[src/rtl/audio_pkg.sv]
// audio_pkg: shared audio-path constants and sample type.
//   L_DEF        default sample width (bits)
//   SLOT_DEF     default BCLK periods per channel slot
//   BCLK_DIV_DEF default clk cycles per BCLK period
//   FRAME_LEN    clk cycles per stereo frame at the defaults
//   sample_t     signed audio sample of L_DEF bits
package audio_pkg;

    localparam int unsigned L_DEF        = 24;
    localparam int unsigned SLOT_DEF     = 32;
    localparam int unsigned BCLK_DIV_DEF = 4;
    localparam int unsigned FRAME_LEN    = 2 * SLOT_DEF * BCLK_DIV_DEF;

    typedef logic signed [L_DEF-1:0] sample_t;

endpackage : audio_pkg

[src/rtl/i2s_clkgen.sv]
// i2s_clkgen: I2S timing generator (BCLK divider and slot bit counter).
//   clk, i_reset         system clock, synchronous active-high reset
//   o_bclk               bit clock (registered)
//   o_lrclk              word select, 1 = right slot (registered)
//   o_next_lrclk_fall    one-clk strobe in the cycle before lrclk falls (registered)
//   o_bit_adv_c          high in the last clk of each BCLK period (combinational)
//   o_slot_pos_c         slot position of the next cycle (combinational)
//   o_right_c            next cycle lies in the right slot (combinational)
module i2s_clkgen
    import audio_pkg::*;
#(
    parameter int unsigned SLOT     = SLOT_DEF,
    parameter int unsigned BCLK_DIV = BCLK_DIV_DEF
) (
    input  logic                      clk,
    input  logic                      i_reset,
    output logic                      o_bclk,
    output logic                      o_lrclk,
    output logic                      o_next_lrclk_fall,
    output logic                      o_bit_adv_c,
    output logic [$clog2(SLOT)-1:0]   o_slot_pos_c,
    output logic                      o_right_c
);

    localparam int unsigned DIV_W = $clog2(BCLK_DIV);
    localparam int unsigned BIT_W = $clog2(2 * SLOT);
    localparam int unsigned POS_W = $clog2(SLOT);

    logic [DIV_W-1:0] r_div_cnt;
    logic [BIT_W-1:0] r_bit_cnt;
    logic [DIV_W-1:0] w_div_nxt;
    logic [BIT_W-1:0] w_bit_nxt;
    logic             w_bit_adv;
    logic             w_right_nxt;
    logic             r_bclk;
    logic             r_lrclk;
    logic             r_strobe;

    // Next counter values; outputs are registered from these so they move with the counters.
    always_comb begin
        w_bit_adv = (r_div_cnt == DIV_W'(BCLK_DIV - 1));
        w_div_nxt = w_bit_adv ? '0 : r_div_cnt + DIV_W'(1);
        w_bit_nxt = r_bit_cnt;
        if (w_bit_adv) begin
            w_bit_nxt = (r_bit_cnt == BIT_W'(2 * SLOT - 1)) ? '0 : r_bit_cnt + BIT_W'(1);
        end
        w_right_nxt = (w_bit_nxt >= BIT_W'(SLOT));
    end

    always_ff @(posedge clk) begin
        if (i_reset) begin
            r_div_cnt <= '0;
            r_bit_cnt <= '0;
            r_bclk    <= 1'b0;
            r_lrclk   <= 1'b0;
            r_strobe  <= 1'b0;
        end else begin
            r_div_cnt <= w_div_nxt;
            r_bit_cnt <= w_bit_nxt;
            r_bclk    <= (w_div_nxt >= DIV_W'(BCLK_DIV / 2));
            r_lrclk   <= w_right_nxt;
            r_strobe  <= (w_div_nxt == DIV_W'(BCLK_DIV - 1)) &&
                         (w_bit_nxt == BIT_W'(2 * SLOT - 1));
        end
    end

    assign o_bclk            = r_bclk;
    assign o_lrclk           = r_lrclk;
    assign o_next_lrclk_fall = r_strobe;
    assign o_bit_adv_c       = w_bit_adv;
    assign o_right_c         = w_right_nxt;
    // Slot position = bit_cnt mod SLOT, without assuming SLOT is a power of two.
    assign o_slot_pos_c      = w_right_nxt ? POS_W'(w_bit_nxt - BIT_W'(SLOT)) : POS_W'(w_bit_nxt);

endmodule : i2s_clkgen

[src/rtl/i2s_transmitter.sv]
// i2s_transmitter: master-mode I2S transmitter, MSB-first, one-BCLK data delay.
//   clk, reset        system clock, synchronous active-high reset
//   left_in/right_in  signed samples, captured on the frame strobe
//   mute              load zeros instead of the inputs at capture
//   bclk, lrclk       bit clock and word select (0 = left)
//   sdata             serial data
//   next_lrclk_fall   one-clk frame strobe, the cycle before lrclk falls
module i2s_transmitter
    import audio_pkg::*;
#(
    parameter int unsigned L        = L_DEF,
    parameter int unsigned SLOT     = SLOT_DEF,
    parameter int unsigned BCLK_DIV = BCLK_DIV_DEF
) (
    input  logic                clk,
    input  logic                reset,
    input  logic signed [L-1:0] left_in,
    input  logic signed [L-1:0] right_in,
    input  logic                mute,
    output logic                bclk,
    output logic                lrclk,
    output logic                sdata,
    output logic                next_lrclk_fall
);

    localparam int unsigned POS_W = $clog2(SLOT);
    localparam int unsigned IDX_W = (L > 1) ? $clog2(L) : 1;

    logic signed [L-1:0] r_left;
    logic signed [L-1:0] r_right;
    logic                r_sdata;
    logic                w_strobe;
    logic                w_bit_adv;
    logic [POS_W-1:0]    w_pos;
    logic                w_right;
    logic [L-1:0]        w_word;
    logic [IDX_W-1:0]    w_idx;
    logic                w_sdata_nxt;

    i2s_clkgen #(
        .SLOT     (SLOT),
        .BCLK_DIV (BCLK_DIV)
    ) u_clkgen (
        .clk               (clk),
        .i_reset           (reset),
        .o_bclk            (bclk),
        .o_lrclk           (lrclk),
        .o_next_lrclk_fall (w_strobe),
        .o_bit_adv_c       (w_bit_adv),
        .o_slot_pos_c      (w_pos),
        .o_right_c         (w_right)
    );

    // Bit for the next slot position: 0 at the delay bit and in the padding.
    always_comb begin
        w_word      = w_right ? r_right : r_left;
        w_idx       = '0;
        w_sdata_nxt = 1'b0;
        if ((w_pos != '0) && (w_pos <= POS_W'(L))) begin
            w_idx       = IDX_W'(POS_W'(L) - w_pos);
            w_sdata_nxt = w_word[w_idx];
        end
    end

    // Shadows load only on the strobe; sdata only moves at BCLK falling edges.
    always_ff @(posedge clk) begin
        if (reset) begin
            r_left  <= '0;
            r_right <= '0;
            r_sdata <= 1'b0;
        end else begin
            if (w_strobe) begin
                r_left  <= mute ? '0 : left_in;
                r_right <= mute ? '0 : right_in;
            end
            if (w_bit_adv) begin
                r_sdata <= w_sdata_nxt;
            end
        end
    end

    assign sdata           = r_sdata;
    assign next_lrclk_fall = w_strobe;

endmodule : i2s_transmitter
[config.mk]
export PLATFORM = asap7
export DESIGN_NAME = i2s_transmitter
export DESIGN_NICKNAME = d
export VERILOG_FILES = /design/src/rtl/audio_pkg.sv /design/src/rtl/i2s_clkgen.sv /design/src/rtl/i2s_transmitter.sv
export SDC_FILE = /design/constraint.sdc
export NUM_CORES = 1
export LEC_CHECK = 0
export BUFFER_PORTS_ARGS = -buffer_cell BUFx2_ASAP7_75t_R
export CORE_UTILIZATION = 55
export CORNER = TC
export DETAILED_ROUTE_END_ITERATION = 16
export GPL_ROUTABILITY_DRIVEN = 0
export MAX_ROUTING_LAYER = M5
export PLACE_DENSITY_LB_ADDON = 0.1
export SLEW_MARGIN = 20
export SYNTH_ARGS = -nofsm -noshare
export SYNTH_HDL_FRONTEND = slang
export SYNTH_SLANG_ARGS = --single-unit
[constraint.sdc]
# times in ps, capacitances in fF
create_clock -name clk -period 430 [get_ports clk]
set_input_delay 43 -clock clk [delete_from_list [all_inputs] [get_ports clk]]
set_output_delay 43 -clock clk [all_outputs]
set_load 0.5 [all_outputs]
[asap7_excerpts/config.mk]
# From asap7/config.mk (excerpt)
# The design's config.mk overrides what is set with ?=.
export DONT_USE_CELLS          = *x1p*_ASAP7* *xp*_ASAP7*
export DONT_USE_CELLS          += SDF* ICG*
export MIN_ROUTING_LAYER       ?= M2
export MIN_CLK_ROUTING_LAYER   ?= M4
export MAX_ROUTING_LAYER       ?= M7
[asap7_excerpts/tech.lef]
# From asap7/lef/asap7_tech_1x_201209.lef (excerpt)
LAYER M1
  TYPE ROUTING ;
  DIRECTION VERTICAL ;
  PITCH 0.036 ;
  WIDTH 0.018 ;
END M1
LAYER M2
  TYPE ROUTING ;
  DIRECTION HORIZONTAL ;
  WIDTH 0.018 ;
  PITCH 0.045 0.036 ;
END M2
LAYER M3
  TYPE ROUTING ;
  DIRECTION VERTICAL ;
  PITCH 0.036 ;
  WIDTH 0.018 ;
END M3
LAYER M4
  TYPE ROUTING ;
  DIRECTION HORIZONTAL ;
  PITCH 0.048 ;
  WIDTH 0.024 ;
END M4
LAYER M5
  TYPE ROUTING ;
  DIRECTION VERTICAL ;
  PITCH 0.048 ;
  WIDTH 0.024 ;
END M5
LAYER M6
  TYPE ROUTING ;
  DIRECTION HORIZONTAL ;
  PITCH 0.064 ;
  WIDTH 0.032 ;
END M6
LAYER M7
  TYPE ROUTING ;
  DIRECTION VERTICAL ;
  PITCH 0.064 ;
  WIDTH 0.032 ;
  TYPE ROUTING ;
  DIRECTION VERTICAL ;
END M7
# From asap7/lef/asap7sc7p5t_28_R_1x_220121a.lef (excerpt)
SITE asap7sc7p5t
  CLASS CORE ;
  SIZE 0.054 BY 0.270 ;
END asap7sc7p5t
[asap7_excerpts/setRC.tcl]
# From asap7/setRC.tcl (excerpt)
# Resistance in kohm and capacitance in fF, per um of wire. Final timing uses extracted values instead.
set_layer_rc -layer M2 -resistance 4.62311E-02 -capacitance 1.84542E-01
set_layer_rc -layer M3 -resistance 3.63251E-02 -capacitance 1.53955E-01
set_layer_rc -layer M4 -resistance 2.03083E-02 -capacitance 1.89434E-01
set_layer_rc -layer M5 -resistance 1.93005E-02 -capacitance 1.71593E-01
set_layer_rc -layer M6 -resistance 1.18619E-02 -capacitance 1.76146E-01
set_layer_rc -layer M7 -resistance 1.25311E-02 -capacitance 1.47030E-01
set_wire_rc -signal -resistance 3.23151E-02 -capacitance 1.73323E-01
set_wire_rc -clock -resistance 5.13971E-02 -capacitance 1.44549E-01
[asap7_excerpts/cells.lib]
/* Parts of the Liberty data used for synthesis and timing (excerpt, values as in the source). It
   holds, for a selection of cell families, the type with the most total area after synthesis of the
   first run. It also covers part of the worst setup path after synthesis of the first run. Delay
   tables are given for some arcs of that path, cut to the rows and columns near its slews and
   loads. Of an arc's conditions, only those that set its delay on the path are kept. All files have
   the units and conditions of the first. Other cells, attributes and tables are omitted. */
/* asap7/lib/NLDM/asap7sc7p5t_AO_RVT_TT_nldm_211120.lib.gz */
library (asap7sc7p5t_AO_RVT_TT_nldm_211120) {
  delay_model : table_lookup;
  capacitive_load_unit (1,ff);
  leakage_power_unit : "1pW";
  time_unit : "1ps";
  voltage_unit : "1V";
  nom_temperature : 25;
  nom_voltage : 0.7;
  operating_conditions (PVT_0P7V_25C) {
    process : 1;
    temperature : 25;
    voltage : 0.7;
  }
  lu_table_template (delay_template_7x7_x1) {
    variable_1 : input_net_transition;
    variable_2 : total_output_net_capacitance;
  }
  cell (AO21x1_ASAP7_75t_R) {
    area : 0.08748;
    pin (Y) {
      direction : output;
      function : "(A1 * A2) + (B)";
      max_capacitance : 46.08;
      timing () {
        related_pin : "A2";
        timing_sense : positive_unate;
        timing_type : combinational;
        cell_fall (delay_template_7x7_x1) {
          index_1 ("10, 20");
          index_2 ("0.72, 1.44");
          values ( \
            "20.3209, 23.341", \
            "23.3386, 26.3504" \
          );
        }
      }
    }
    pin (A1) {
      direction : input;
      capacitance : 0.556025;
      rise_capacitance : 0.556025;
      fall_capacitance : 0.547479;
    }
    pin (A2) {
      direction : input;
      capacitance : 0.57002;
      rise_capacitance : 0.57002;
      fall_capacitance : 0.56961;
    }
    pin (B) {
      direction : input;
      capacitance : 0.570737;
      rise_capacitance : 0.56451;
      fall_capacitance : 0.570737;
    }
  }
  cell (AO22x1_ASAP7_75t_R) {
    area : 0.13122;
    leakage_power () {
      value : 109.675;
    }
    pin (Y) {
      direction : output;
      function : "(A1 * A2) + (B1 * B2)";
      max_capacitance : 46.08;
    }
    pin (A1) {
      direction : input;
      capacitance : 0.373286;
      rise_capacitance : 0.373286;
      fall_capacitance : 0.372736;
    }
    pin (A2) {
      direction : input;
      capacitance : 0.408576;
      rise_capacitance : 0.404259;
      fall_capacitance : 0.408576;
    }
    pin (B1) {
      direction : input;
      capacitance : 0.396932;
      rise_capacitance : 0.396932;
      fall_capacitance : 0.391589;
    }
    pin (B2) {
      direction : input;
      capacitance : 0.423442;
      rise_capacitance : 0.423442;
      fall_capacitance : 0.423239;
    }
  }
}
/* asap7/lib/NLDM/asap7sc7p5t_INVBUF_RVT_TT_nldm_220122.lib.gz */
library (asap7sc7p5t_INVBUF_RVT_TT_nldm_211120) {
  lu_table_template (delay_template_7x7_x1) {
    variable_1 : input_net_transition;
    variable_2 : total_output_net_capacitance;
  }
  cell (BUFx6f_ASAP7_75t_R) {
    area : 0.1458;
    pin (Y) {
      direction : output;
      function : "A";
      max_capacitance : 184.32;
      timing () {
        related_pin : "A";
        timing_sense : positive_unate;
        timing_type : combinational;
        cell_fall (delay_template_7x7_x1) {
          index_1 ("20, 40");
          index_2 ("2.88, 5.76");
          values ( \
            "21.2604, 23.4789", \
            "27.2737, 29.6023" \
          );
        }
      }
    }
    pin (A) {
      direction : input;
      capacitance : 1.20287;
      rise_capacitance : 1.20169;
      fall_capacitance : 1.20287;
    }
  }
  cell (INVx1_ASAP7_75t_R) {
    area : 0.04374;
    leakage_power () {
      value : 51.1588;
    }
    pin (Y) {
      direction : output;
      function : "!A";
      max_capacitance : 46.08;
    }
    pin (A) {
      direction : input;
      capacitance : 0.619928;
      rise_capacitance : 0.619928;
      fall_capacitance : 0.619647;
    }
  }
}
/* asap7/lib/NLDM/asap7sc7p5t_OA_RVT_TT_nldm_211120.lib.gz */
library (asap7sc7p5t_OA_RVT_TT_nldm_211120) {
  lu_table_template (delay_template_7x7_x1) {
    variable_1 : input_net_transition;
    variable_2 : total_output_net_capacitance;
  }
  cell (OA211x2_ASAP7_75t_R) {
    area : 0.11664;
    pin (Y) {
      direction : output;
      function : "(A1 * B * C) + (A2 * B * C)";
      max_capacitance : 92.16;
      timing () {
        related_pin : "B";
        timing_sense : positive_unate;
        timing_type : combinational;
        when : "(A1 * A2 * C)";
        cell_fall (delay_template_7x7_x1) {
          index_1 ("5, 10, 20");
          index_2 ("1.44, 2.88");
          values ( \
            "35.09, 39.0991", \
            "36.8354, 40.8781", \
            "40.1358, 44.159" \
          );
        }
      }
    }
    pin (A1) {
      direction : input;
      capacitance : 0.488092;
      rise_capacitance : 0.483123;
      fall_capacitance : 0.488092;
    }
    pin (A2) {
      direction : input;
      capacitance : 0.516908;
      rise_capacitance : 0.516651;
      fall_capacitance : 0.516908;
    }
    pin (B) {
      direction : input;
      capacitance : 0.393812;
      rise_capacitance : 0.393812;
      fall_capacitance : 0.387549;
    }
    pin (C) {
      direction : input;
      capacitance : 0.404454;
      rise_capacitance : 0.404454;
      fall_capacitance : 0.395856;
    }
  }
  cell (OA33x2_ASAP7_75t_R) {
    area : 0.1458;
    pin (Y) {
      direction : output;
      function : "(A1 * B1) + (A1 * B2) + (A1 * B3) + (A2 * B1) + (A2 * B2) + (A2 * B3) + (A3 * B1) + (A3 * B2) + (A3 * B3)";
      max_capacitance : 92.16;
      timing () {
        related_pin : "A2";
        timing_sense : positive_unate;
        timing_type : combinational;
        when : "(!A1 * !A3 * B1 * B2 * B3)";
        cell_fall (delay_template_7x7_x1) {
          index_1 ("10, 20, 40");
          index_2 ("1.44, 2.88");
          values ( \
            "41.4966, 45.7918", \
            "43.9203, 48.2131", \
            "48.8616, 53.1376" \
          );
        }
      }
    }
    pin (A1) {
      direction : input;
      capacitance : 0.515753;
      rise_capacitance : 0.514662;
      fall_capacitance : 0.515753;
    }
    pin (A2) {
      direction : input;
      capacitance : 0.48583;
      rise_capacitance : 0.485662;
      fall_capacitance : 0.48583;
    }
    pin (A3) {
      direction : input;
      capacitance : 0.550441;
      rise_capacitance : 0.550441;
      fall_capacitance : 0.542325;
    }
    pin (B1) {
      direction : input;
      capacitance : 0.548862;
      rise_capacitance : 0.542204;
      fall_capacitance : 0.548862;
    }
    pin (B2) {
      direction : input;
      capacitance : 0.529477;
      rise_capacitance : 0.523127;
      fall_capacitance : 0.529477;
    }
    pin (B3) {
      direction : input;
      capacitance : 0.585068;
      rise_capacitance : 0.585068;
      fall_capacitance : 0.585057;
    }
  }
}
/* asap7/lib/NLDM/asap7sc7p5t_SEQ_RVT_TT_nldm_220123.lib */
library (asap7sc7p5t_SEQ_RVT_TT_nldm_220123) {
  lu_table_template (delay_template_7x7) {
    variable_1 : input_net_transition;
    variable_2 : total_output_net_capacitance;
  }
  cell (DFFHQNx1_ASAP7_75t_R) {
    area : 0.2916;
    leakage_power () {
      value : 229.737;
    }
    pin (QN) {
      direction : output;
      function : "IQN";
      max_capacitance : 46.08;
      timing () {
        related_pin : "CLK";
        timing_sense : non_unate;
        timing_type : rising_edge;
        cell_fall (delay_template_7x7) {
          index_1 ("5, 10, 20");
          index_2 ("1.44, 2.88, 5.76");
          values ( \
            "50.6291, 58.9449, 71.3712", \
            "52.3665, 60.6831, 73.1098", \
            "55.6394, 63.9543, 76.3841" \
          );
        }
      }
    }
    pin (CLK) {
      direction : input;
      capacitance : 0.474736;
      rise_capacitance : 0.474467;
      fall_capacitance : 0.474736;
    }
    pin (D) {
      direction : input;
      capacitance : 0.558822;
      rise_capacitance : 0.558822;
      fall_capacitance : 0.555706;
    }
    ff (IQN,IQNN) {
      clocked_on : "CLK";
      next_state : "!D";
    }
  }
}
/* asap7/lib/NLDM/asap7sc7p5t_SIMPLE_RVT_TT_nldm_211120.lib.gz */
library (asap7sc7p5t_SIMPLE_RVT_TT_nldm_211120) {
  lu_table_template (delay_template_7x7_x1) {
    variable_1 : input_net_transition;
    variable_2 : total_output_net_capacitance;
  }
  cell (AND2x2_ASAP7_75t_R) {
    area : 0.08748;
    leakage_power () {
      value : 149.786;
    }
    pin (Y) {
      direction : output;
      function : "(A * B)";
      max_capacitance : 92.16;
    }
    pin (A) {
      direction : input;
      capacitance : 0.483326;
      rise_capacitance : 0.483326;
      fall_capacitance : 0.470103;
    }
    pin (B) {
      direction : input;
      capacitance : 0.526322;
      rise_capacitance : 0.526025;
      fall_capacitance : 0.526322;
    }
  }
  cell (OR3x2_ASAP7_75t_R) {
    area : 0.10206;
    pin (Y) {
      direction : output;
      function : "(A) + (B) + (C)";
      max_capacitance : 92.16;
      timing () {
        related_pin : "C";
        timing_sense : positive_unate;
        timing_type : combinational;
        cell_fall (delay_template_7x7_x1) {
          index_1 ("20, 40, 80");
          index_2 ("2.88, 5.76");
          values ( \
            "42.3487, 48.9779", \
            "46.2295, 52.843", \
            "52.4161, 59.243" \
          );
        }
      }
    }
    pin (A) {
      direction : input;
      capacitance : 0.59146;
      rise_capacitance : 0.59146;
      fall_capacitance : 0.590717;
    }
    pin (B) {
      direction : input;
      capacitance : 0.551112;
      rise_capacitance : 0.539741;
      fall_capacitance : 0.551112;
    }
    pin (C) {
      direction : input;
      capacitance : 0.58047;
      rise_capacitance : 0.568895;
      fall_capacitance : 0.58047;
    }
  }
}
==> Cells and area after synthesis of the first run, for the excerpt's cell types <==
{ "synth_cell_usage": {"columns": ["lib_cell", "n", "total_area_um2"], "rows": [
  ["DFFHQNx1", 58, 16.913],
  ["AO22x1", 51, 6.692],
  ["AND2x2", 53, 4.636],
  ["INVx1", 60, 2.624],
  ["OA211x2", 13, 1.516],
  ["AO21x1", 14, 1.225],
  ["BUFx6f", 4, 0.583],
  ["OR3x2", 3, 0.306],
  ["OA33x2", 2, 0.292],
  ["other types (24)", 98, 10.089],
  ["total", 356, 44.877]
]} }

==> Slew, load and delay along the worst setup path after synthesis of the first run <==
Ideal clock, no wire load.
{ "synth_launch": {"kind": "flip-flop to flip-flop", "launch_clock_arrival_ps": 0.0} }
{ "synth_arcs": {"columns": ["lib_cell", "pins", "edges", "in_slew_ps", "fanout", "load_cap_fF", "arc_delay_ps"], "rows": [
  ["DFFHQNx1", "CLK->QN", "rise->fall", 0.0, 6, 4.61, 64.7],
  ["OR4x2", "A->Y", "fall->fall", 45.9, 5, 3.82, 58.0],
  ["OR3x2", "C->Y", "fall->fall", 26.1, 3, 3.40, 44.7],
  ["BUFx6f", "A->Y", "fall->fall", 21.6, 10, 5.02, 23.4],
  ["AO21x1", "A2->Y", "fall->fall", 10.6, 1, 0.39, 19.1],
  ["OA211x2", "B->Y", "fall->fall", 7.9, 1, 0.49, 33.4],
  ["OA33x2", "A2->Y", "fall->fall", 12.3, 1, 0.46, 39.1],
  ["AO32x1", "A3->Y", "fall->fall", 13.4, 1, 0.89, 33.0],
  ["OA31x2", "A2->Y", "fall->fall", 13.0, 1, 0.56, 23.7]
]} }
{ "synth_path_end": {"t_arrival_ps": 339.1, "t_required_ps": 423.8, "slack_ps": 84.7} }

==> impl_results.html, run 1 <==
<table>
<tr><th>Metric</th><th>Value</th></tr>
<tr><th colspan="2">Outcome</th></tr>
<tr><td>Status</td><td>completed</td></tr>
<tr><th colspan="2">Timing</th></tr>
<tr><td>Setup violations, final</td><td>0</td></tr>
<tr><td>Final total negative setup slack</td><td>0 ps</td></tr>
<tr><td>Tmin final</td><td>384 ps</td></tr>
<tr><td>Rel. slew slack</td><td>57.1%</td></tr>
<tr><td>Maximum clock frequency</td><td>2610 MHz</td></tr>
<tr><td>Final Hold Violating Endpoints</td><td>0</td></tr>
<tr><td>Clock Skews</td><td>6.03 ps</td></tr>
<tr><td>Pin slew with the least headroom to its limit</td><td>137 ps</td></tr>
<tr><td>Period Utilization, post-route</td><td>89.3%</td></tr>
<tr><td>Number of max-slew violations in the final report</td><td>0</td></tr>
<tr><td>Unrepaired setup endpoints after global routing</td><td>no</td></tr>
<tr><th colspan="2">Global route</th></tr>
<tr><td>First-pass GRT wire length</td><td>1.45 mm</td></tr>
<tr><td>Maximum number of pins on one net before global-route repair</td><td>53</td></tr>
<tr><td>Via count of the first global-routing pass</td><td>3082</td></tr>
<tr><td>Aggregate global-route resource usage</td><td>12.1%</td></tr>
<tr><td>Remaining global-route overflow</td><td>0</td></tr>
<tr><th colspan="2">Synth</th></tr>
<tr><td>Instance count of the mapped netlist</td><td>356</td></tr>
<tr><td>Total number of yosys warnings</td><td>1</td></tr>
<tr><td>Fraction of synthesis flops using an asynchronous set or reset pin</td><td>0%</td></tr>
<tr><td>Net Count, Synth</td><td>407</td></tr>
<tr><td>Number of distinct library cells after synthesis</td><td>33</td></tr>
<tr><td>Ys flop type</td><td>DFFHQNx1_ASAP7_75t_R</td></tr>
<tr><td>Syn avg cell area</td><td>0.126 um^2</td></tr>
<tr><td>Number of storage elements in the synthesis netlist</td><td>58</td></tr>
<tr><td>Share of the yosys chip area belonging to registers</td><td>37.7%</td></tr>
<tr><td>Syn Std Cell Area</td><td>44.9 um^2</td></tr>
<tr><th colspan="2">Clock tree</th></tr>
<tr><td>Cts bufs inserted</td><td>9</td></tr>
<tr><td>Clock transition at the registers of the reported paths</td><td>33 ps</td></tr>
<tr><td>Total setup buffers inserted after CTS</td><td>0</td></tr>
<tr><td>Largest buffer count on any clock path</td><td>2</td></tr>
<tr><td>Clock network latency to the later pin of the worst-skew pair</td><td>63 ps</td></tr>
<tr><td>Clk Tree Root Cell</td><td>BUFx2_ASAP7_75t_R</td></tr>
<tr><td>Number of sinks driven by the clock tree</td><td>58</td></tr>
<tr><td>Number of H-tree branching levels</td><td>3</td></tr>
<tr><td>Clock tree from TritonCTS</td><td>done</td></tr>
<tr><th colspan="2">Floorplan</th></tr>
<tr><td>Core area</td><td>79.9 um^2</td></tr>
<tr><td>Io pins</td><td>55</td></tr>
<tr><td>Die area</td><td>122 um^2</td></tr>
<tr><td>Chip Height</td><td>11.0 um</td></tr>
<tr><td>Number of core rows</td><td>33</td></tr>
<tr><td>Starting density of the core</td><td>56.2%</td></tr>
<tr><td>Die width</td><td>11.0 um</td></tr>
<tr><th colspan="2">Final layout</th></tr>
<tr><td>Most common library cell in the layout ignoring fill and taps</td><td>BUFx2_ASAP7_75t_R</td></tr>
<tr><td>Share of cells above drive strength 1</td><td>41.1%</td></tr>
<tr><td>Signed area change from the synthesized netlist to the final layout</td><td>13.8%</td></tr>
<tr><td>Storage cell area</td><td>16.9 um^2</td></tr>
<tr><td>ANT cells</td><td>0</td></tr>
<tr><td>Number of nets in the finished design</td><td>455</td></tr>
<tr><td>Area of combinational cells with multiple inputs</td><td>23.2 um^2</td></tr>
<tr><td>Number of fill cells</td><td>413</td></tr>
<tr><td>Final core area utilization</td><td>64.0%</td></tr>
<tr><td>Leading cell types in the layout, fill and taps excluded</td><td>65 x BUFx2_ASAP7_75t_R, 60 x INVx1_ASAP7_75t_R, 58 x DFFHQNx1_ASAP7_75t_R</td></tr>
<tr><th colspan="2">Worst hold path</th></tr>
<tr><td>Hold crit path type</td><td>input port to flip-flop</td></tr>
<tr><th colspan="2">Detailed routing</th></tr>
<tr><td>Total DRC errors in the routed layout</td><td>0</td></tr>
<tr><td>Average wire per cell in the routed design</td><td>1.89 um</td></tr>
<tr><td>Total via count in the routed design</td><td>3267</td></tr>
<tr><td>Number of detailed-route iterations in the first pass</td><td>4</td></tr>
<tr><td>Final Routed Wirelength</td><td>899 um</td></tr>
<tr><td>Drt initial violations</td><td>54</td></tr>
<tr><td>Antenna-violating nets left</td><td>0</td></tr>
<tr><td>Routed vias/inst</td><td>6.88</td></tr>
<tr><th colspan="2">Pwr</th></tr>
<tr><td>Peak ir drop on the vdd network</td><td>1.80 mV</td></tr>
<tr><td>Reg power frac</td><td>49.8%</td></tr>
<tr><td>P per Cell Area</td><td>6310 nW/um^2</td></tr>
<tr><td>Combinational share of power</td><td>9.4%</td></tr>
<tr><td>Internal power consumption</td><td>248 uW</td></tr>
<tr><td>Net Sw Power</td><td>74.6 uW</td></tr>
<tr><td>Net switching share of the total power</td><td>23.1%</td></tr>
<tr><td>Lkg Pwr</td><td>0.0488 uW</td></tr>
<tr><td>Share of total power in the clock network</td><td>40.8%</td></tr>
<tr><th colspan="2">Job</th></tr>
<tr><td>Number of max-cap violations</td><td>0</td></tr>
<tr><th colspan="2">Setup path</th></tr>
<tr><td>Crit path arrival time</td><td>439 ps</td></tr>
<tr><td>Largest driver fanout on the critical path</td><td>21</td></tr>
<tr><td>Kind of launch point of the worst setup path</td><td>flip-flop</td></tr>
<tr><td>Critical path class</td><td>flip-flop to flip-flop</td></tr>
<tr><td>Crit path required time</td><td>485 ps</td></tr>
<tr><td>Type of element capturing the critical path</td><td>flip-flop</td></tr>
<tr><th colspan="2">Place</th></tr>
<tr><td>Port buffer count</td><td>54</td></tr>
<tr><td>Detailed placement HPWL</td><td>651 um</td></tr>
</table>
==> layer usage <==
metal / vias to the layer above / wire length (um) / global-route usage (%)
M7: - / 0 / -
M6: 0 / 0 / -
M5: 0 / 33 / 3.28
M4: 38 / 71 / 3.29
M3: 191 / 404 / 17.3
M2: 1708 / 389 / 21.8
M1: 1330 / - / -
==> registers in the layout, summed over array words and instances, names as in the netlist <==
| name | flops |
|---|---|
| r_left | 24 |
| u_clkgen.r_div_cnt | 1 |
| sdata | 1 |
| u_clkgen.o_bclk | 1 |
| r_right | 24 |
| u_clkgen.o_next_lrclk_fall | 1 |
| u_clkgen.r_bit_cnt | 5 |
| u_clkgen.o_lrclk | 1 |
==> critical path, cell delays in order (launching register included) <==
cell and delay, ps:
DFFHQNx1_ASAP7_75t_R 77, OR4x2_ASAP7_75t_R 62, OR3x2_ASAP7_75t_R 65, NAND2x1_ASAP7_75t_R 50, OA211x2_ASAP7_75t_R 39, OA33x2_ASAP7_75t_R 26
AO32x1_ASAP7_75t_R 26, OA31x2_ASAP7_75t_R 28
==> path summary, 6_finish.rpt <==
| path | start | endpoint | slack [ps] | cells after the start |
|---|---|---|---|---|
| max reg2reg | u_clkgen.r_bit_cnt[1]$_SDFF_PP0_ | sdata$_SDFFE_PP0P_ | 46 | 7 |
| min reg2reg | u_clkgen.o_bclk$_SDFF_PP0_ | u_clkgen.o_next_lrclk_fall$_SDFF_PP0_ | 79 | 2 |
| min | right_in[9] | r_right[9]$_SDFFE_PP0P_ | 11 | 3 |
| max | u_clkgen.r_bit_cnt[1]$_SDFF_PP0_ | sdata$_SDFFE_PP0P_ | 46 | 7 |
==> Yosys cell counts, types with 3 or more instances <==
cell type / instances / area, um^2
INVx1_ASAP7_75t_R: 60 / 2.62
DFFHQNx1_ASAP7_75t_R: 58 / 16.9
AND2x2_ASAP7_75t_R: 53 / 4.64
AO22x1_ASAP7_75t_R: 51 / 6.69
BUFx2_ASAP7_75t_R: 19 / 1.39
AO21x1_ASAP7_75t_R: 14 / 1.22
OA211x2_ASAP7_75t_R: 13 / 1.52
OR3x1_ASAP7_75t_R: 13 / 1.14
AND3x1_ASAP7_75t_R: 8 / 0.700
AND4x1_ASAP7_75t_R: 8 / 0.816
OA21x2_ASAP7_75t_R: 6 / 0.612
OR4x1_ASAP7_75t_R: 6 / 0.612
XNOR2x2_ASAP7_75t_R: 6 / 0.962
NOR2x1_ASAP7_75t_R: 5 / 0.437
OR5x1_ASAP7_75t_R: 5 / 0.583
BUFx6f_ASAP7_75t_R: 4 / 0.583
NAND2x1_ASAP7_75t_R: 3 / 0.262
OR3x2_ASAP7_75t_R: 3 / 0.306
==> metrics by stage <==
step	area (um^2)	power, uW	std cells	setup slack [ps]	hold WS [ps]
final	51.1	322	475	46.2	11.5
after global routing	51.1	329	475	37.9	4.66
after CTS	51.1	323	475	50.0	9.44
after detailed placement	49.2	197	458	51.0	69.5
after global placement	49.2	197	458	55.4	69.3
after floorplan	44.9	188	356	84.7	40.3
==> power by group through the flow <==
stage                     registers [uW]  clock network, uW  logic [uW]
after global placement               168                  0        29.7
after floorplan                      167                  0        20.3
after global routing                 160                138        31.4
final                                161                131        30.2
after CTS                            160                132        30.0
after detailed placement             168                  0        29.7
==> logic make-up after synthesis <==
| group | count (synthesis) | share of synthesized area [%] |
|---|---|---|
| flip-flops | 58 | 37.7 |
| AND/OR/NAND/NOR | 110 | 22.8 |
| buffers and inverters | 85 | 10.7 |
| XOR/XNOR | 8 | 2.86 |
| AO/OA/AOI/OAI | 95 | 25.9 |
==> what timing repair did <==
action,4_1_cts,5_1_grt
hold buffers,1,0
endpoints found under the hold margin,2,0
resized for setup,0,0
==> layout make-up <==
cell class                 instances  area share, %
tap                               66           3.77
timing repair buffer              62           9.05
clock inverter                     2          0.285
inverter                          60           5.14
clock buffer                      14           3.31
sequential                        58           33.1
multi-input combinational        213           45.3
(Power assumes the default switching activity.)
==> run 2: changes to the inputs <==
RECOVER_POWER = 50   (was unset)
==> run 2 against run 1 <==
Compared with the run above:
- first-iteration DRC count stayed put
- maximum frequency is 2.4% lower
- flip-flop and latch count stayed put
- critical path depth is 1 higher
- routed wire length is 0.44% lower
- largest cell class unchanged
- largest power group unchanged
==> impl_results.html, run 2 (synthesized netlist as in run 1, its figures left out) <==
<table>
<tr><th>Metric</th><th>Value</th></tr>
<tr><th colspan="2">Outcome</th></tr>
<tr><td>Status</td><td>completed (unchanged)</td></tr>
<tr><th colspan="2">Pwr</th></tr>
<tr><td>Share of total power in the clock network</td><td>40.8% (about the same)</td></tr>
<tr><td>Net switching share of the total power</td><td>23.1% (about the same)</td></tr>
<tr><td>Lkg Pwr</td><td>0.0485 uW (was 0.0488 uW)</td></tr>
<tr><td>Peak ir drop on the vdd network</td><td>1.80 mV (about the same)</td></tr>
<tr><td>P per Cell Area</td><td>6310 nW/um^2 (about the same)</td></tr>
<tr><td>Internal power consumption</td><td>247 uW (was 248 uW)</td></tr>
<tr><td>Reg power frac</td><td>49.9% (was 49.8%)</td></tr>
<tr><td>Net Sw Power</td><td>74.5 uW (was 74.6 uW)</td></tr>
<tr><td>Combinational share of power</td><td>9.3% (was 9.4%)</td></tr>
<tr><th colspan="2">Floorplan</th></tr>
<tr><td>Core area</td><td>79.9 um^2 (unchanged)</td></tr>
<tr><td>Chip Height</td><td>11.0 um (unchanged)</td></tr>
<tr><td>Die width</td><td>11.0 um (unchanged)</td></tr>
<tr><td>Die area</td><td>122 um^2 (unchanged)</td></tr>
<tr><td>Number of core rows</td><td>33 (unchanged)</td></tr>
<tr><td>Starting density of the core</td><td>56.2% (unchanged)</td></tr>
<tr><td>Io pins</td><td>55 (unchanged)</td></tr>
<tr><th colspan="2">Timing</th></tr>
<tr><td>Unrepaired setup endpoints after global routing</td><td>no (unchanged)</td></tr>
<tr><td>Hold_ws</td><td>11.3 ps (was 11.5 ps)</td></tr>
<tr><td>Final Hold Violating Endpoints</td><td>0 (unchanged)</td></tr>
<tr><td>Rel. slew slack</td><td>57.2% (was 57.1%)</td></tr>
<tr><td>Number of max-slew violations in the final report</td><td>0 (unchanged)</td></tr>
<tr><td>Maximum clock frequency</td><td>2540 MHz (was 2610 MHz)</td></tr>
<tr><td>Period Utilization, post-route</td><td>91.4% (was 89.3%)</td></tr>
<tr><td>Setup violations, final</td><td>0 (unchanged)</td></tr>
<tr><td>Clock Skews</td><td>5.93 ps (was 6.03 ps)</td></tr>
<tr><td>Final total negative setup slack</td><td>0 ps (unchanged)</td></tr>
<tr><td>Tmin final</td><td>393 ps (was 384 ps)</td></tr>
<tr><td>Pin slew with the least headroom to its limit</td><td>137 ps (about the same)</td></tr>
<tr><th colspan="2">Final layout</th></tr>
<tr><td>Number of nets in the finished design</td><td>455 (unchanged)</td></tr>
<tr><td>Most common library cell in the layout ignoring fill and taps</td><td>BUFx2_ASAP7_75t_R (unchanged)</td></tr>
<tr><td>Area of combinational cells with multiple inputs</td><td>23.2 um^2 (about the same)</td></tr>
<tr><td>Signed area change from the synthesized netlist to the final layout</td><td>13.6% (was 13.8%)</td></tr>
<tr><td>Share of cells above drive strength 1</td><td>40.8% (was 41.1%)</td></tr>
<tr><td>Leading cell types in the layout, fill and taps excluded</td><td>70 x BUFx2_ASAP7_75t_R, 60 x INVx1_ASAP7_75t_R, 58 x DFFHQNx1_ASAP7_75t_R (was 65 x BUFx2_ASAP7_75t_R, 60 x INVx1_ASAP7_75t_R, 58 x DFFHQNx1_ASAP7_75t_R)</td></tr>
<tr><td>Final instance area</td><td>51.0 um^2 (was 51.1 um^2)</td></tr>
<tr><td>Number of fill cells</td><td>415 (was 413)</td></tr>
<tr><td>ANT cells</td><td>0 (unchanged)</td></tr>
<tr><td>Storage cell area</td><td>16.9 um^2 (unchanged)</td></tr>
<tr><td>Biggest registers after layout</td><td>r_left (24), r_right (24), u_clkgen.r_bit_cnt (5) (unchanged)</td></tr>
<tr><th colspan="2">Job</th></tr>
<tr><td>Number of max-cap violations</td><td>0 (unchanged)</td></tr>
<tr><th colspan="2">Detailed routing</th></tr>
<tr><td>Drt initial violations</td><td>54 (unchanged)</td></tr>
<tr><td>Final Routed Wirelength</td><td>895 um (was 899 um)</td></tr>
<tr><td>Antenna-violating nets left</td><td>0 (unchanged)</td></tr>
<tr><td>Number of detailed-route iterations in the first pass</td><td>4 (unchanged)</td></tr>
<tr><td>Routed vias/inst</td><td>6.92 (was 6.88)</td></tr>
<tr><td>Total via count in the routed design</td><td>3289 (was 3267)</td></tr>
<tr><td>Total DRC errors in the routed layout</td><td>0 (unchanged)</td></tr>
<tr><td>Average wire per cell in the routed design</td><td>1.88 um (was 1.89 um)</td></tr>
<tr><th colspan="2">Setup path</th></tr>
<tr><td>Critical path, cell by cell</td><td>BUFx2 &gt; OR3x1 &gt; AND3x1 &gt; OA211x2 &gt; OR3x1 &gt; OA33x2 &gt; AO32x1 &gt; OA31x2 (was OR4x2 &gt; OR3x2 &gt; NAND2x1 &gt; OA211x2 &gt; OA33x2 &gt; AO32x1 &gt; OA31x2)</td></tr>
<tr><td>Crit path required time</td><td>490 ps (was 485 ps)</td></tr>
<tr><td>Worst reg-to-reg setup slack</td><td>37 ps (was 46 ps)</td></tr>
<tr><td>CP max stage cell</td><td>DFFHQNx1_ASAP7_75t_R (unchanged)</td></tr>
<tr><td>Critical path class</td><td>flip-flop to flip-flop (unchanged)</td></tr>
<tr><td>Maximum cell stage delay along the critical path</td><td>69 ps (was 77 ps)</td></tr>
<tr><td>Largest driver fanout on the critical path</td><td>11 (was 21)</td></tr>
<tr><td>Type of element capturing the critical path</td><td>flip-flop (unchanged)</td></tr>
<tr><td>Top cell family by delay on the critical path</td><td>compound AO/OA/AOI/OAI gates (was simple AND/OR/NAND/NOR gates)</td></tr>
<tr><td>Most used cell, CP</td><td>OR3x1_ASAP7_75t_R</td></tr>
<tr><td>Count of buffering cells on the critical path with inverters included</td><td>1 (was 0)</td></tr>
<tr><td>Kind of launch point of the worst setup path</td><td>flip-flop (unchanged)</td></tr>
<tr><td>Crit path arrival time</td><td>454 ps (was 439 ps)</td></tr>
<tr><th colspan="2">Clock tree</th></tr>
<tr><td>Cts bufs inserted</td><td>9 (unchanged)</td></tr>
<tr><td>Clock transition at the registers of the reported paths</td><td>33 ps (about the same)</td></tr>
<tr><td>Total of hold buffers inserted after clock tree synthesis</td><td>1 (unchanged)</td></tr>
<tr><td>Largest buffer count on any clock path</td><td>2 (unchanged)</td></tr>
<tr><td>Number of H-tree branching levels</td><td>3 (unchanged)</td></tr>
<tr><td>Total setup buffers inserted after CTS</td><td>0 (unchanged)</td></tr>
<tr><td>Clock network latency to the later pin of the worst-skew pair</td><td>63 ps (about the same)</td></tr>
<tr><td>Post-CTS Resized</td><td>0 (unchanged)</td></tr>
<tr><td>Number of sinks driven by the clock tree</td><td>58 (unchanged)</td></tr>
<tr><td>Clk Tree Root Cell</td><td>BUFx2_ASAP7_75t_R (unchanged)</td></tr>
<tr><td>Clock tree from TritonCTS</td><td>done (unchanged)</td></tr>
<tr><th colspan="2">Place</th></tr>
<tr><td>Cell area after placement</td><td>49.2 um^2 (unchanged)</td></tr>
<tr><td>Detailed placement HPWL</td><td>651 um (unchanged)</td></tr>
<tr><td>Port buffer count</td><td>54 (unchanged)</td></tr>
<tr><th colspan="2">Global route</th></tr>
<tr><td>Layer with the highest usage after global routing</td><td>M2 (unchanged)</td></tr>
<tr><td>Via count of the first global-routing pass</td><td>3082 (unchanged)</td></tr>
<tr><td>Maximum number of pins on one net before global-route repair</td><td>53 (unchanged)</td></tr>
<tr><td>Aggregate global-route resource usage</td><td>12.1% (unchanged)</td></tr>
<tr><td>Routing usage on M3</td><td>17.3% (unchanged)</td></tr>
<tr><td>GR M2 Demand/Resource</td><td>21.8% (unchanged)</td></tr>
<tr><td>M4 track demand over resource</td><td>3.29% (unchanged)</td></tr>
<tr><td>First-pass GRT wire length</td><td>1.45 mm (unchanged)</td></tr>
<tr><td>Remaining global-route overflow</td><td>0 (unchanged)</td></tr>
<tr><th colspan="2">Worst hold path</th></tr>
<tr><td>Hold crit path type</td><td>input port to flip-flop (unchanged)</td></tr>
</table>
[run 2: cell type report]
type	instances	area share, %
Multi-Input combinational cell	213	45.4
Clock buffer	14	3.32
Inverter	60	5.15
Timing Repair Buffer	62	8.92
Tap cell	66	3.77
Sequential cell	58	33.2
Clock inverter	2	0.286
[run 2: routing by layer]
metal	part of all wire [%]	wire [um]
M7	0	0
M6	0	0
M5	3.6	32
M4	8.3	74
M3	45	404
M2	43	384
[run 2: power groups by stage]
stage	combinational (uW)	clock (uW)	sequential [uW]
6_report	29.9	131	160
4_1_cts	30.0	132	160
2_1_floorplan	20.3	0	167
5_1_grt	31.2	138	160
3_5_place_dp	29.7	0	168
3_3_place_gp	29.7	0	168
[run 2: path summary, 6_finish.rpt]
| path | start | end | cells after the start |
|---|---|---|---|
| worst min register to register | u_clkgen.o_bclk$_SDFF_PP0_ | u_clkgen.o_next_lrclk_fall$_SDFF_PP0_ | 2 |
| worst max register to register | u_clkgen.o_bclk$_SDFF_PP0_ | sdata$_SDFFE_PP0P_ | 8 |
| worst min-delay path | right_in[23] | r_right[23]$_SDFFE_PP0P_ | 3 |
| worst max-delay path | u_clkgen.o_bclk$_SDFF_PP0_ | sdata$_SDFFE_PP0P_ | 8 |
[run 2: stage by stage]
| step | util, % | setup slack, ps | power, uW | std cells |
|---|---|---|---|---|
| after CTS | 64.0 | 50.0 | 323 | 475 |
| after global routing | 63.9 | 29.5 | 329 | 475 |
| after floorplan | - | 84.7 | 188 | 356 |
| after global placement | 61.6 | 55.4 | 197 | 458 |
| final | 63.9 | 36.9 | 322 | 475 |
| after detailed placement | 61.6 | 51.0 | 197 | 458 |
[run 2: tightest hold or removal path, stage by stage]
cell	delay (ps)
BUFx2_ASAP7_75t_R	15
AO22x1_ASAP7_75t_R	18
AND2x2_ASAP7_75t_R	18
==> run 3: changes to the inputs <==
ABC_AREA = 1   (was unset)
PLACE_DENSITY_LB_ADDON = 0.05   (was 0.1)
==> run 3 against run 2 <==
Compared with the run above:
- final cell count grew 3.4%
- first-iteration DRC count grew 9.3%
- combinational power shrank 13%
==> impl_results.html, run 3 <==
<table>
<tr><th>Metric</th><th>Value</th></tr>
<tr><th colspan="2">Clock tree</th></tr>
<tr><td>Total setup buffers inserted after CTS</td><td>0 (unchanged)</td></tr>
<tr><td>Clock tree from TritonCTS</td><td>done (unchanged)</td></tr>
<tr><td>Total of hold buffers inserted after clock tree synthesis</td><td>1 (unchanged)</td></tr>
<tr><td>Number of H-tree branching levels</td><td>3 (unchanged)</td></tr>
<tr><td>Cts bufs inserted</td><td>9 (unchanged)</td></tr>
<tr><td>Clock network latency to the later pin of the worst-skew pair</td><td>62 ps (was 63 ps)</td></tr>
<tr><td>Number of sinks driven by the clock tree</td><td>58 (unchanged)</td></tr>
<tr><td>Largest buffer count on any clock path</td><td>2 (unchanged)</td></tr>
<tr><td>Clock transition at the registers of the reported paths</td><td>33 ps (about the same)</td></tr>
<tr><td>Post-CTS Resized</td><td>0 (unchanged)</td></tr>
<tr><td>Clk Tree Root Cell</td><td>BUFx2_ASAP7_75t_R (unchanged)</td></tr>
<tr><th colspan="2">Worst hold path</th></tr>
<tr><td>Hold path endpoint</td><td>u_clkgen.o_lrclk$_SDFF_PP0_ (was r_right[23]$_SDFFE_PP0P_)</td></tr>
<tr><td>Hold crit path type</td><td>input port to flip-flop (unchanged)</td></tr>
<tr><td>Startpoint of the tightest hold check path</td><td>reset (was right_in[23])</td></tr>
<tr><td>Min-Delay Path Depth</td><td>3 (unchanged)</td></tr>
<tr><th colspan="2">Detailed routing</th></tr>
<tr><td>Average wire per cell in the routed design</td><td>1.64 um (was 1.88 um)</td></tr>
<tr><td>Antenna-violating nets left</td><td>0 (unchanged)</td></tr>
<tr><td>Total via count in the routed design</td><td>3050 (was 3289)</td></tr>
<tr><td>Drt initial violations</td><td>59 (was 54)</td></tr>
<tr><td>Final Routed Wirelength</td><td>805 um (was 895 um)</td></tr>
<tr><td>Number of detailed-route iterations in the first pass</td><td>2 (was 4)</td></tr>
<tr><td>Total DRC errors in the routed layout</td><td>0 (unchanged)</td></tr>
<tr><td>Routed vias/inst</td><td>6.21 (was 6.92)</td></tr>
<tr><th colspan="2">Timing</th></tr>
<tr><td>Final total negative setup slack</td><td>0 ps (unchanged)</td></tr>
<tr><td>Pin slew with the least headroom to its limit</td><td>175 ps (was 137 ps)</td></tr>
<tr><td>Period Utilization, post-route</td><td>91.3% (was 91.4%)</td></tr>
<tr><td>Unrepaired setup endpoints after global routing</td><td>no (unchanged)</td></tr>
<tr><td>Clock Skews</td><td>6.27 ps (was 5.93 ps)</td></tr>
<tr><td>Number of max-slew violations in the final report</td><td>0 (unchanged)</td></tr>
<tr><td>Rel. slew slack</td><td>45.3% (was 57.2%)</td></tr>
<tr><td>Setup violations, final</td><td>0 (unchanged)</td></tr>
<tr><td>Final Hold Violating Endpoints</td><td>0 (unchanged)</td></tr>
<tr><td>Maximum clock frequency</td><td>2550 MHz (was 2540 MHz)</td></tr>
<tr><td>Tmin final</td><td>393 ps (about the same)</td></tr>
<tr><td>Fin worst setup slack</td><td>37.2 ps (was 36.9 ps)</td></tr>
<tr><th colspan="2">Pwr</th></tr>
<tr><td>Lkg Pwr</td><td>0.0491 uW (was 0.0485 uW)</td></tr>
<tr><td>Peak ir drop on the vdd network</td><td>2.62 mV (was 1.80 mV)</td></tr>
<tr><td>P per Cell Area</td><td>6290 nW/um^2 (was 6310 nW/um^2)</td></tr>
<tr><th colspan="2">Final layout</th></tr>
<tr><td>Most common library cell in the layout ignoring fill and taps</td><td>BUFx2_ASAP7_75t_R (unchanged)</td></tr>
<tr><td>Biggest registers after layout</td><td>r_left (24), r_right (24), u_clkgen.r_bit_cnt (5) (unchanged)</td></tr>
<tr><td>Final instance area</td><td>53.1 um^2 (was 51.0 um^2)</td></tr>
<tr><td>Leading cell types in the layout, fill and taps excluded</td><td>67 x BUFx2_ASAP7_75t_R, 63 x INVx1_ASAP7_75t_R, 58 x DFFHQNx1_ASAP7_75t_R (was 70 x BUFx2_ASAP7_75t_R, 60 x INVx1_ASAP7_75t_R, 58 x DFFHQNx1_ASAP7_75t_R)</td></tr>
<tr><td>Signed area change from the synthesized netlist to the final layout</td><td>15.1% (was 13.6%)</td></tr>
<tr><td>Number of nets in the finished design</td><td>471 (was 455)</td></tr>
<tr><td>Area of combinational cells with multiple inputs</td><td>24.7 um^2 (was 23.2 um^2)</td></tr>
<tr><td>Final core area utilization</td><td>65.3% (was 63.9%)</td></tr>
<tr><td>ANT cells</td><td>0 (unchanged)</td></tr>
<tr><td>Share of cells above drive strength 1</td><td>34.8% (was 40.8%)</td></tr>
<tr><td>Count of non-filler cells in the finished layout</td><td>491 (was 475)</td></tr>
<tr><td>Number of fill cells</td><td>451 (was 415)</td></tr>
<tr><td>Storage cell area</td><td>16.9 um^2 (unchanged)</td></tr>
<tr><th colspan="2">Synth</th></tr>
<tr><td>Number of distinct library cells after synthesis</td><td>25 (was 33)</td></tr>
<tr><td>Syn Std Cell Area</td><td>46.1 um^2 (was 44.9 um^2)</td></tr>
<tr><td>Top cells by count, synth</td><td>63 x INVx1_ASAP7_75t_R, 58 x DFFHQNx1_ASAP7_75t_R, 54 x AND2x2_ASAP7_75t_R (was 60 x INVx1_ASAP7_75t_R, 58 x DFFHQNx1_ASAP7_75t_R, 53 x AND2x2_ASAP7_75t_R)</td></tr>
<tr><td>Post-synthesis cell type with the largest combined area</td><td>DFFHQNx1_ASAP7_75t_R (unchanged)</td></tr>
<tr><td>Share of the synthesized area in the top cell type</td><td>36.7% (was 37.7%)</td></tr>
<tr><td>Total number of yosys warnings</td><td>1 (unchanged)</td></tr>
<tr><td>Ys flop type</td><td>DFFHQNx1_ASAP7_75t_R (unchanged)</td></tr>
<tr><td>Most repeated cell in the gate-level netlist after synthesis</td><td>INVx1_ASAP7_75t_R (unchanged)</td></tr>
<tr><td>Syn avg cell area</td><td>0.125 um^2 (was 0.126 um^2)</td></tr>
<tr><td>Number of storage elements in the synthesis netlist</td><td>58 (unchanged)</td></tr>
<tr><td>Share of the yosys chip area belonging to registers</td><td>36.7% (was 37.7%)</td></tr>
<tr><td>Instance count of the mapped netlist</td><td>369 (was 356)</td></tr>
<tr><td>Cell types occupying the most area after synthesis</td><td>DFFHQNx1_ASAP7_75t_R 37%, AO22x1_ASAP7_75t_R 14%, AND2x2_ASAP7_75t_R 10% (was DFFHQNx1_ASAP7_75t_R 38%, AO22x1_ASAP7_75t_R 15%, AND2x2_ASAP7_75t_R 10%)</td></tr>
<tr><td>Net Count, Synth</td><td>420 (was 407)</td></tr>
<tr><td>Fraction of synthesis flops using an asynchronous set or reset pin</td><td>0% (unchanged)</td></tr>
<tr><th colspan="2">Setup path</th></tr>
<tr><td>Critical R2R Launch</td><td>u_clkgen.r_div_cnt[0]$_SDFF_PP0_ (was u_clkgen.o_bclk$_SDFF_PP0_)</td></tr>
<tr><td>Crit path required time</td><td>477 ps (was 490 ps)</td></tr>
<tr><td>Critical path class</td><td>flip-flop to flip-flop (unchanged)</td></tr>
<tr><td>Crit path arrival time</td><td>440 ps (was 454 ps)</td></tr>
<tr><td>Reg2reg path depth</td><td>11 (was 8)</td></tr>
<tr><td>Worst reg-to-reg setup slack</td><td>37 ps (about the same)</td></tr>
<tr><td>Kind of launch point of the worst setup path</td><td>flip-flop (unchanged)</td></tr>
<tr><td>Critical register-to-register path endpoint</td><td>sdata$_SDFFE_PP0P_ (unchanged)</td></tr>
<tr><td>Largest driver fanout on the critical path</td><td>27 (was 11)</td></tr>
<tr><td>Type of element capturing the critical path</td><td>flip-flop (unchanged)</td></tr>
<tr><th colspan="2">Global route</th></tr>
<tr><td>Routing usage on M3</td><td>15.4% (was 17.3%)</td></tr>
<tr><td>Maximum number of pins on one net before global-route repair</td><td>55 (was 53)</td></tr>
<tr><td>M4 track demand over resource</td><td>2.58% (was 3.29%)</td></tr>
<tr><td>Aggregate global-route resource usage</td><td>11.2% (was 12.1%)</td></tr>
<tr><td>Layer with the highest usage after global routing</td><td>M2 (unchanged)</td></tr>
<tr><td>Remaining global-route overflow</td><td>0 (unchanged)</td></tr>
<tr><td>Via count of the first global-routing pass</td><td>2986 (was 3082)</td></tr>
<tr><td>First-pass GRT wire length</td><td>1.37 mm (was 1.45 mm)</td></tr>
<tr><td>GR M2 Demand/Resource</td><td>21.3% (was 21.8%)</td></tr>
<tr><th colspan="2">Place</th></tr>
<tr><td>Cell area after placement</td><td>50.7 um^2 (was 49.2 um^2)</td></tr>
<tr><td>Setup Slack @ Placement</td><td>50.3 ps (was 51.0 ps)</td></tr>
<tr><td>Port buffer count</td><td>54 (unchanged)</td></tr>
<tr><td>Detailed placement HPWL</td><td>594 um (was 651 um)</td></tr>
<tr><td>Number of placed cells counting well taps</td><td>472 (was 458)</td></tr>
<tr><th colspan="2">Floorplan</th></tr>
<tr><td>Number of core rows</td><td>33 (unchanged)</td></tr>
<tr><td>Die width</td><td>11.2 um (was 11.0 um)</td></tr>
<tr><td>Die area</td><td>125 um^2 (was 122 um^2)</td></tr>
<tr><td>Chip Height</td><td>11.2 um (was 11.0 um)</td></tr>
<tr><td>Core area</td><td>81.3 um^2 (was 79.9 um^2)</td></tr>
<tr><td>Io pins</td><td>55 (unchanged)</td></tr>
<tr><td>Starting density of the core</td><td>56.7% (was 56.2%)</td></tr>
<tr><th colspan="2">Job</th></tr>
<tr><td>Number of max-cap violations</td><td>0 (unchanged)</td></tr>
<tr><th colspan="2">Outcome</th></tr>
<tr><td>Status</td><td>completed (unchanged)</td></tr>
</table>
run 3: how the worst max path moves through the flow:
stage / cells past startpoint / slack, ps / startpoint / to
2_1_floorplan: 12 / 86 / u_clkgen.r_div_cnt[0]$_SDFF_PP0_ / sdata$_SDFFE_PP0P_
3_3_place_gp: 11 / 58 / u_clkgen.r_div_cnt[0]$_SDFF_PP0_ / sdata$_SDFFE_PP0P_
3_5_place_dp: 12 / 50 / u_clkgen.r_div_cnt[0]$_SDFF_PP0_ / sdata$_SDFFE_PP0P_
4_1_cts: 12 / 47 / u_clkgen.r_div_cnt[0]$_SDFF_PP0_ / sdata$_SDFFE_PP0P_
5_1_grt: 12 / 21 / u_clkgen.r_div_cnt[0]$_SDFF_PP0_ / sdata$_SDFFE_PP0P_
6_report: 11 / 37 / u_clkgen.r_div_cnt[0]$_SDFF_PP0_ / sdata$_SDFFE_PP0P_
run 3: per-layer routing:
layer	share of wire [%]	wire (um)
M7	0	0
M6	0	0
M5	3.1	25
M4	5.8	47
M3	43	349
M2	47	382
run 3: layout make-up:
class,instances,area share [%]
Timing Repair Buffer,60,8.54
Multi-Input combinational cell,225,46.5
Tap cell,66,3.63
Sequential cell,58,31.9
Clock inverter,1,0.137
Clock buffer,15,3.85
Inverter,66,5.52
run 3: where the power goes:
group | internal, uW | switching [uW] | total (uW)
sequential | 159 | 0.741 | 160
combinational | 11.7 | 14.2 | 25.9
clock | 88.1 | 60.0 | 148
run 3: critical path, stage by stage (launching register included):
cell	delay, ps
DFFHQNx1_ASAP7_75t_R	70
NOR2x1_ASAP7_75t_R	33
NAND2x1_ASAP7_75t_R	43
NOR2x2_ASAP7_75t_R	29
AOI21x1_ASAP7_75t_R	22
NOR2x2_ASAP7_75t_R	58
AO21x1_ASAP7_75t_R	43
OAI21x1_ASAP7_75t_R	14
NOR2x1_ASAP7_75t_R	15
NAND2x1_ASAP7_75t_R	16
AOI21x1_ASAP7_75t_R	13
AOI21x1_ASAP7_75t_R	12
run 3: stage by stage:
step	total power, uW	hold WS [ps]
6_report	334	10.2
5_1_grt	341	4.83
4_1_cts	335	9.25
3_5_place_dp	193	63.6
3_3_place_gp	193	63.9
2_1_floorplan	184	40.4
run 3: cells by family (layout without fill, tap and decap cells):
family | count (synthesis) | count (layout) | synth area share [%]
buf+inv | 86 | 142 | 9.73
xor+xnor | 7 | 7 | 2.43
compound gates | 109 | 109 | 28.7
simple gates | 109 | 109 | 22.5
flops | 58 | 58 | 36.7
